--- src/rtl/multicycle_ctrl.sv ---
// rtl/multicycle_ctrl.sv - multicycle instruction sequencer with iterative multiply/divide state

typedef logic [6:0] opcode_t;

module multicycle_ctrl #(
    parameter int         MULDIV_EN  = 1,
    parameter int         MD_CYCLES  = 32,
    parameter logic [2:0] CYCLE_INIT = 3'd0
) (
    input  logic       clk,
    input  logic       rst,
    input  opcode_t    opcode,
    input  logic       is_muldiv,
    input  logic       branch_taken,
    input  logic       done,
    input  logic       mem_ready,
    output logic [2:0] cycle,
    output logic       start,
    output logic       rf_wren,
    output logic       mem_rden,
    output logic       mem_wren,
    output logic       md_step,
    output logic       md_last,
    output logic       stall,
    output logic       trap
);

    localparam opcode_t OPC_LOAD   = 7'b0000011;
    localparam opcode_t OPC_FENCE  = 7'b0001111;
    localparam opcode_t OPC_AUIPC  = 7'b0010111;
    localparam opcode_t OPC_STORE  = 7'b0100011;
    localparam opcode_t OPC_OP     = 7'b0110011;
    localparam opcode_t OPC_BRANCH = 7'b1100011;
    localparam opcode_t OPC_JALR   = 7'b1100111;
    localparam opcode_t OPC_JAL    = 7'b1101111;
    localparam opcode_t OPC_SYS    = 7'b1110011;

    localparam int CW = (MD_CYCLES > 1) ? $clog2(MD_CYCLES) : 1;
    localparam logic [CW-1:0] MD_LAST_CNT = CW'(MD_CYCLES - 1);
    localparam bit MD_ON = (MULDIV_EN != 0);

    typedef enum logic [2:0] {
        C0 = 3'd0,
        C1 = 3'd1,
        C2 = 3'd2,
        C3 = 3'd3,
        MD = 3'd4
    } state_e;

    localparam state_e INIT_STATE = state_e'(CYCLE_INIT);

    state_e        state_q, state_d;
    logic          start_q, start_d;
    logic [CW-1:0] md_cnt_q, md_cnt_d;
    logic          mem_req;
    logic          advance;
    logic          moved;

    // Per-state enables, decoded from the current state and the opcode in IR
    always_comb begin
        rf_wren  = 1'b0;
        case (opcode)
            OPC_STORE, OPC_BRANCH, OPC_FENCE: rf_wren = 1'b0;
            OPC_JAL, OPC_AUIPC:               rf_wren = (state_q == C0);
            OPC_LOAD:                         rf_wren = (state_q == C3);
            default:                          rf_wren = (state_q == C2);
        endcase
        mem_rden = ((state_q == C0) && (opcode != OPC_SYS))
                 || ((opcode == OPC_LOAD) && (state_q == C1))
                 || ((opcode == OPC_BRANCH) && (state_q == C2))
                 || ((opcode == OPC_JALR) && (state_q == C2));
        mem_wren = (opcode == OPC_STORE) && (state_q == C1);
        trap     = (state_q == C0) && (opcode == OPC_SYS);
        md_step  = MD_ON && (state_q == MD);
        md_last  = md_step && (md_cnt_q == MD_LAST_CNT);
        mem_req  = mem_rden | mem_wren;
        advance  = done & (mem_ready | ~mem_req);
        stall    = done & mem_req & ~mem_ready;
    end

    // Next state, MD iteration count, and whether this clock leaves the state
    always_comb begin
        state_d  = state_q;
        md_cnt_d = '0;
        moved    = 1'b0;
        case (state_q)
            C0: begin
                // SYS parks here until reset; no request is issued
                if (advance && !trap) begin
                    moved = 1'b1;
                    case (opcode)
                        OPC_OP, OPC_LOAD, OPC_STORE, OPC_BRANCH, OPC_JALR: state_d = C1;
                        default:                                           state_d = C2;
                    endcase
                end
            end
            C1: begin
                if (advance) begin
                    moved = 1'b1;
                    if (opcode == OPC_STORE) begin
                        state_d = C0;
                    end else if (MD_ON && (opcode == OPC_OP) && is_muldiv) begin
                        state_d = MD;
                    end else begin
                        state_d = C2;
                    end
                end
            end
            C2: begin
                if (advance) begin
                    moved = 1'b1;
                    if ((opcode == OPC_LOAD) || ((opcode == OPC_BRANCH) && branch_taken)) begin
                        state_d = C3;
                    end else begin
                        state_d = C0;
                    end
                end
            end
            C3: begin
                if (advance) begin
                    moved   = 1'b1;
                    state_d = C0;
                end
            end
            MD: begin
                // Iterates every clock; done and mem_ready are ignored here
                if (!MD_ON) begin
                    moved   = 1'b1;
                    state_d = C0;
                end else if (md_last) begin
                    moved   = 1'b1;
                    state_d = C2;
                end else begin
                    md_cnt_d = md_cnt_q + CW'(1);
                end
            end
            default: begin
                moved   = 1'b1;
                state_d = C0;
            end
        endcase
        start_d = moved;
    end

    // State, start flag and MD counter registers with asynchronous reset
    always_ff @(posedge clk or negedge rst) begin
        if (!rst) begin
            state_q  <= INIT_STATE;
            start_q  <= 1'b1;
            md_cnt_q <= '0;
        end else begin
            state_q  <= state_d;
            start_q  <= start_d;
            md_cnt_q <= md_cnt_d;
        end
    end

    assign cycle = state_q;
    assign start = start_q;

endmodule
--- config.mk ---
export PLATFORM = ihp-sg13g2
export DESIGN_NAME = multicycle_ctrl
export DESIGN_NICKNAME = d
export VERILOG_FILES = /design/src/rtl/multicycle_ctrl.sv
export SDC_FILE = /design/constraint.sdc
export NUM_CORES = 1
export LEC_CHECK = 0
export ABC_AREA = 1
export BUFFER_PORTS_ARGS = -buffer_cell sg13g2_buf_1
export CORE_AREA = 20 20 83 86
export CTS_BUF_LIST = sg13g2_buf_16
export DETAILED_ROUTE_END_ITERATION = 12
export DIE_AREA = 0 0 103 106
export GPL_TIMING_DRIVEN = 0
export PLACE_DENSITY = 0.65
export RECOVER_POWER = 25
export SLEW_MARGIN = 20
export SYNTH_ARGS = -nofsm -noshare
export SYNTH_HDL_FRONTEND = slang
export SYNTH_SLANG_ARGS = --single-unit
--- constraint.sdc ---
create_clock -name clk -period 0.98 [get_ports clk]
set_input_delay 0.049 -clock clk [delete_from_list [all_inputs] [get_ports clk]]
set_output_delay 0.049 -clock clk [all_outputs]
set_load 0.05 [all_outputs]
==> results of run 1 <==
cell families (layout without fill, tap and decap cells):
logic type,after synthesis,in the layout,share of synthesized area
AO/OA/AOI/OAI,8,8,0.0712
buffers and inverters,19,67,0.0935
flip-flops,9,9,0.361
AND/OR/NAND/NOR,64,64,0.475
cell usage in the layout, fill, tap and decap left out, drive strengths merged:
cell type / netlist / layout
inv: 19 / 20
nand2: 19 / 19
nor2: 16 / 16
nand4: 3 / 3
nor2b: 2 / 2
dfrbpq: 9 / 9
a21oi: 4 / 4
buf: 0 / 47
a21o: 1 / 1
nand3b: 1 / 1
o21ai: 3 / 3
nor3: 11 / 11
nand3: 12 / 12
stage by stage:
step / instances / hold WS (ns) / setup slack, ns
floorplan: 100 / 0.146 / -0.190
global placement: 123 / 0.255 / -0.167
detailed placement: 124 / 0.231 / -0.185
CTS: 140 / 0.105 / -0.0757
global route: 148 / 0.107 / -0.166
finish: 148 / 0.109 / -0.0721
synthesized netlist by cell type:
cell type,n,area (um2)
nor2_1,16,116
inv_1,15,81.6
nand3_1,12,109
nand2_1,10,72.6
dfrbpq_1,9,441
nand2_2,9,98.0
nor3_1,8,72.6
inv_2,3,21.8
nand4_1,3,32.7
nor3_2,3,49.0
o21ai_1,3,27.2
a21oi_1,2,18.1
a21oi_2,2,29.0
nor2b_1,2,18.1
a21o_1,1,12.7
inv_4,1,10.9
nand3b_1,1,12.7
flip-flops by register name, summed over array words and instances, names as in the netlist:
| signal | flops |
|---|---|
| cycle | 3 |
| md_cnt_q | 5 |
| start | 1 |
how the worst max path moves through the flow:
stage                     startpoint        to  slack (ns)  cells past startpoint
after global routing        cycle[2]   rf_wren       -0.17                      7
after detailed placement   opcode[4]  cycle[1]       -0.19                     11
after floorplan             cycle[2]  cycle[1]       -0.19                      6
after CTS                   cycle[1]  cycle[1]       -0.08                      9
final                       cycle[0]  cycle[1]       -0.07                     10
after global placement     opcode[4]  cycle[1]       -0.17                     11
power by group:
| group | internal (W) | switching (W) |
|---|---|---|
| Sequential | 0.000542 | 0.0000271 |
| Clock | 0.000448 | 0.000125 |
| Combinational | 0.000238 | 0.000321 |
| Total | 0.00123 | 0.000473 |
routing by layer:
layer / track usage / vias up / share of wire
Metal5: 0 / - / 0
Metal4: 0 / 0 / 0.013
Metal3: 0.0530 / 8 / 0.39
Metal2: 0.112 / 333 / 0.60
Metal1: - / 428 / -
what timing repair did:
action	4_1_cts	5_1_grt
gates cloned	0	0
pin swaps	9	9
resized for setup	17	10
endpoints found under the setup margin	9	11
setup buffers	12	8
layout make-up:
type                       count  area, um2
sequential                     9        446
fill                         235       1910
timing repair buffer          44        430
clock inverter                 1       5.44
multi-input combinational     72        715
inverter                      19        136
clock buffer                   3        136
==> flow_results.org, run 1 <==
** Status
- Result of the run :: complete, but fails checks
- The final reports fail on setup timing.

** Worst setup path
- Of all nets on the critical path, the largest fanout is 4.
- Standard cell with the maximum stage delay on the critical path :: dfrbpq_2
- The endpoint identified for the worst register-to-register timing path is cycle[1].
- Measured in cells, the most critical reg-to-reg path has a length of 10.
- Setup crit end kind :: register
- For the worst setup path, the data arrival time is 1.05 ns.
- The number of buffers and inverters on the critical path is 1.
- The worst setup path is launched from a register.
- Dominant delay contributor by cell family on the critical path :: simple AND/OR/NAND/NOR gates
- Critical Path Max Stage Delay :: 0.19 ns
- Reg2Reg Launch Point :: cycle[0]
- Flop2flop setup slack :: -0.07 ns
- Data on the critical path is required at its endpoint by 0.98 ns.
- Library cell appearing most often on the critical path :: nand2_2
- Cell breakdown of the critical path :: inv_2, nor3_2, nand4_1, nand3_1, nand2_2, nand2_2, nand2_2, nand2_2, nand2_2, nand2_2
- The critical path in this run is classified as register to register.

** Clocking
- Largest buffer count on any clock path :: 2
- Clock latency on the worst-skew pair, taken at its later pin, is 0.12 ns.
- Clock-pin slew on the worst setup and hold paths :: 0.02 ns
- CTS built an H-tree with a depth of 1.
- The root buffer cell chosen for the clock tree is buf_16.
- Clock tree synthesis inserted a total of 3 buffers.
- TritonCTS clock tree :: built
- Hold bufs inserted after CTS :: 0
- Sink count of the clock tree :: 9

** Timing
- Hold Violations, Final :: 0
- Clock skew on the completed layout was measured at 0.00122 ns.
- Max Clk Rate :: 950 MHz
- Final Cycle Share :: 1.07
- Once routing completed, OpenROAD measured the worst setup slack at -0.0721 ns.
- Unrepaired setup endpoints after global routing :: yes
- Post-route setup TNS :: -0.263 ns
- Max-fanout violation count :: 0
- The worst path in the final design needs a cycle of 1.05 ns, including I/O delays and setup.
- Max-slew violation count :: 0
- Headroom to the max-slew limit came out at 0.910.
- Setup violations remaining at the end of the flow were counted as 6.
- At the pin with the least slew margin, the transition time is 0.225 ns.

** Logic synthesis
- The synthesized design contains 9 register bits.
- Number of warning messages in the yosys log :: 1
- Mapped cell area :: 1220 um2
- Mapped Nets :: 113
- Avg Inst Size Synth :: 12.2 um2
- Post-synthesis sequential area ratio :: 0.361
- The cell count after synthesis came out at 100.
- Number of distinct library cell variants in the gate-level netlist after synthesis :: 17

** Die
- During I/O placement, the number of pins put on the boundary was 24.
- From left edge to right edge, the die measures 103 um.
- Tap insertion was completed with 0 tapcells.
- Overall die height :: 106 um
- The floorplan step defined a die boundary enclosing 10900 um2.
- In this run the core area contains 16 standard-cell rows.
- Initial Util :: 0.324
- The floorplan step defined a core boundary enclosing 3770 um2.

** Drt
- Once detail routing completed, the nets flagged for antenna violations numbered 0.
- After detailed routing, the Metal4 layer carries 37 um of wire.
- Total vias in the final route :: 769
- Via density per instance :: 5.20
- Dividing the detail-routed wire length by the instance count gives 19.0 um.
- Wires add up to 2810 um.
- DRC :: 0
- Detailed routing placed a total of 1090 um of wire on Metal3.
- For this run, the detailed router's first-pass iteration total came to 4.
- DRC violation total after the first TritonRoute iteration :: 26
- In the final routing, the length of wire on Metal2 measures 1680 um.

** Placement
- I/O Buffers :: 23
- At the end of routability-driven placement, the weighted congestion stood at 0.504.
- Standard cell area after detailed placement :: 1440 um2
- Dpl hpwl :: 2110 um

** GRT
- Total routing resource utilization after global routing :: 0.0389
- The first global-routing pass estimated 4730 um of wire.
- Number of antenna violations at the first check in global routing :: 0
- Entering global routing, the biggest net connects 9 pins.
- Vias in the first global route :: 782
- Summed over all layers, the global routing overflow is 0.

** Power
- For this design the ratio of total power to cell area is 910 nW/um2.
- The design draws 0.00170 W.
- Leakage :: 131 nW
- IR analysis of the VDD net gives a maximum drop of 0.00636 V.

** Final layout
- Number of diodes :: 0
- From synthesis to final layout, the design area changed by 52.8%.
- Final standard cell utilization of the core :: 0.495
- After the last flow step, the layout net total stands at 162.
- The finished cells cover 1870 um2.
- Fraction of layout cells with a size suffix above 1 :: 0.318

** Min path
- The path class of the tightest hold or removal check is input port to async pin.

** Run
- MaxCap Viol Count :: 0
Power figures use the tool's default switching activity.
==> run 2, diff against run 1 <==
Settings changed: CTS_BUF_LIST sg13g2_buf_16 to default.
==> run 2 against run 1 <==
  * The run still ends with setup timing unresolved
  * Wire length up 6.4%
  * Maximum frequency decreased by 1.7%
  * Register-to-register slack worse by 0.02 ns
  * Via count up 4.0%
  * Flip-flop and latch count unchanged
  * Critical path depth is 1 higher
  * Utilization decreased by 1.3 points
  * Global-route usage shrank 0.21 points
  * Largest cell class unchanged
  * Largest power group is now combinational cells
==> flow_results.org, run 2 (same netlist as run 1, synthesis figures left out) <==
** Final layout
- Most common library cell in the layout ignoring fill and taps :: buf_1 (unchanged)
- The antenna diode instance count came to 0 (unchanged).
- Most flops, register :: md_cnt_q (unchanged)
- The final core area utilization came to 0.482 (was 0.495).
- Most frequent cells in the layout :: 38 x buf_1, 14 x nor2_1, 12 x nand3_1 (was 35 x buf_1, 14 x nor2_1, 12 x nand3_1)
- The number of flip-flops in the largest register came to 5 (unchanged).
- Relative area change from synthesis to final layout :: 48.8% (was 52.8%)
- The number of fill cells in the layout came to 240 (was 235).
- The final instance area was 1820 um2 (was 1870 um2).
- Post-layout nets :: 169 (was 162)
- Count of placed standard cells in the final layout, fillers left out :: 155 (was 148)
- The fraction of layout instances using a drive strength above 1 was 0.342 (was 0.318).

** Clocking
- H-Tree Level Count :: 1 (unchanged)
- The maximum buffer depth of the clock tree came to 2 (unchanged).
- Clock-pin slew on the worst setup and hold paths :: 0.05 ns (was 0.02 ns)
- Sink count of the clock tree :: 9 (unchanged)
- Cell at the root of the clock tree :: buf_2 (was buf_16)
- Hold bufs inserted after CTS :: 0 (unchanged)
- Number of buffers created by CTS :: 3 (unchanged)
- The CTS tree is built (unchanged).
- The insertion delay of the later-clocked pin in the worst-skew pair is 0.16 ns (was 0.12 ns).

** Power
- The power share of the sequential group came to 0.436 (was 0.335).
- The switching component of the power was 0.000438 W (was 0.000473 W).
- The switching share of power was 0.342 (was 0.278).
- The part of the total power dissipated in the clock network came to 0.115 (was 0.337).
- The part of the total power dissipated in combinational logic was 0.449 (was 0.329).
- The reported leakage power was 132 nW (was 131 nW).
- Power density relative to cell area :: 704 nW/um2 (was 910 nW/um2)
- Internal power :: 0.000843 W (was 0.00123 W)
- The maximum vdd drop is 0.00257 V (was 0.00636 V).

** Timing
- Final setup violation count :: 6 (unchanged)
- Slew of the pin with the lowest slew margin :: 0.235 ns (was 0.225 ns)
- The setup skew after layout came to 0.00942 ns (was 0.00122 ns).
- Hold_ws :: 0.0710 ns (was 0.109 ns)
- The maximum clock frequency was 934 MHz (was 950 MHz).
- The fraction of the cycle the final worst path needs was 1.09 (was 1.07).
- Worst Setup Slack, final :: -0.0907 ns (was -0.0721 ns)
- Unrepaired setup endpoints after global routing :: yes (unchanged)
- The final hold violation count came to 0 (unchanged).
- Minimum clock period after layout :: 1.07 ns (was 1.05 ns)
- The max-fanout violation count is 0 (unchanged).
- The number of max-slew violations in the final report came to 0 (unchanged).
- Headroom to the max-slew limit :: 0.906 (was 0.910)

** GRT
- The overall fraction of global-route tracks in use is 0.0368 (was 0.0389).
- Wire length of the first global-routing pass :: 4530 um (was 4730 um)
- Congestion Overflow GR :: 0 (unchanged)
- Vias in the first global route :: 752 (was 782)
- Pin count of the biggest net entering global routing :: 9 (unchanged)
- The number of antenna violations at the first check in global routing came to 0 (unchanged).

** Min path
- The kind of path behind the tightest hold check is input port to async pin (unchanged).

** Worst setup path
- The critical path data arrival time was 1.11 ns (was 1.05 ns).
- Setup crit end kind :: register (unchanged)
- Critical setup path kind :: register to register (unchanged)
- The critical path startpoint category is a register (unchanged).
- The required time of the critical path came to 1.02 ns (was 0.98 ns).
- Maximum fanout count along the critical path :: 3 (was 4)

** Drt
- The number of vias per cell was 5.16 (was 5.20).
- Total detailed-routing wirelength :: 2990 um (was 2810 um)
- Total vias in the final route :: 800 (was 769)
- The count of antenna-violating nets left after detailed routing was 0 (unchanged).
- Number of iterations in the first detailed-routing pass :: 4 (unchanged)
- DRC violation total after the first TritonRoute iteration :: 30 (was 26)
- DRC :: 0 (unchanged)
- Final routed wire length divided by cell count :: 19.3 um (was 19.0 um)

** Status
- Result of the run :: complete, but fails checks (unchanged)
- Violations in the final reports: setup timing (unchanged).

** Die
- The number of placed I/O pins was 24 (unchanged).
- Tap Cells :: 0 (unchanged)
- The horizontal die dimension came to 103 um (unchanged).
- Overall die height :: 106 um (unchanged)
- Rows :: 16 (unchanged)
- Floorplan core area :: 3770 um2 (unchanged)
- Area of the die :: 10900 um2 (unchanged)
- The starting density of the core came to 0.324 (unchanged).

** Placement
- The worst setup slack before clock tree synthesis is -0.185 ns (unchanged).
- The quantity of I/O buffers inserted on ports is 23 (unchanged).
- Cell total after placement :: 124 (unchanged)
- Standard cell area after detailed placement :: 1440 um2 (unchanged)
- The final HPWL from detailed placement was 2110 um (unchanged).
- Weighted congestion reported at the end of routability-driven placement :: 0.504 (unchanged)

** Run
- MaxCap Viol Count :: 0 (unchanged)
-- run 2: cell types whose count changed in the layout (fill, tap and decap cells not counted), sizes merged --
cell and change:
buf +7
-- run 2: cell type report --
cell class	instances	area [um2]	area share
clock buffer	3	27.2	0.0150
clock inverter	1	5.44	0.00299
inverter	19	127	0.0698
multi-input combinational	72	719	0.395
sequential	9	450	0.247
timing repair buffer	51	492	0.270
-- run 2: path summary, 6_finish.rpt --
check / start / end / slack (ns) / cells after the start
max: cycle[0] / cycle[1] / -0.09 / 11
min: rst / start / 0.07 / 1
max reg2reg: cycle[0] / cycle[1] / -0.09 / 11
min reg2reg: md_cnt_q[0] / md_cnt_q[0] / 0.26 / 1
max in group asynchronous: rst / cycle[1] / 0.61 / 2
min in group clk: is_muldiv / cycle[2] / 0.14 / 4
-- run 2: power groups by stage --
| stage | sequential [W] | clock, W | combinational, W |
|---|---|---|---|
| floorplan | 0.000610 | 0 | 0.000257 |
| global placement | 0.000578 | 0 | 0.000382 |
| detailed placement | 0.000581 | 0 | 0.000386 |
| CTS | 0.000558 | 0.000148 | 0.000489 |
| global route | 0.000559 | 0.000169 | 0.000623 |
| finish | 0.000559 | 0.000147 | 0.000575 |
-- run 2: per-layer routing --
layer	vias to the layer above	wire [um]	track usage
Metal1	438	-	-
Metal2	354	1850	0.104
Metal3	8	1100	0.0513
Metal4	0	32	0
Metal5	-	0	0
-- run 2: critical path, stage by stage (launching register included) --
cell and delay (ns):
dfrbpq_2 0.20, inv_2 0.04, nor3_2 0.13, buf_1 0.11, buf_1 0.06, buf_1 0.08
o21ai_1 0.05, nor2_1 0.06, nor2_1 0.04, nand2_1 0.03, nand3_1 0.11, nand2_2 0.05
-- run 2: timing repair --
| action | 4_1_cts | 5_1_grt |
|---|---|---|
| endpoints found under the setup margin | 10 | 12 |
| pin swaps | 11 | 11 |
| gates cloned | 0 | 0 |
| setup buffers | 15 | 13 |
| resized for setup | 14 | 18 |
-- run 2: metrics by stage --
step | total power [W] | setup TNS, ns
CTS | 0.00119 | -0.307
global route | 0.00135 | -1.02
finish | 0.00128 | -0.254
floorplan | 0.000867 | -1.03
detailed placement | 0.000967 | -0.825
global placement | 0.000960 | -0.700
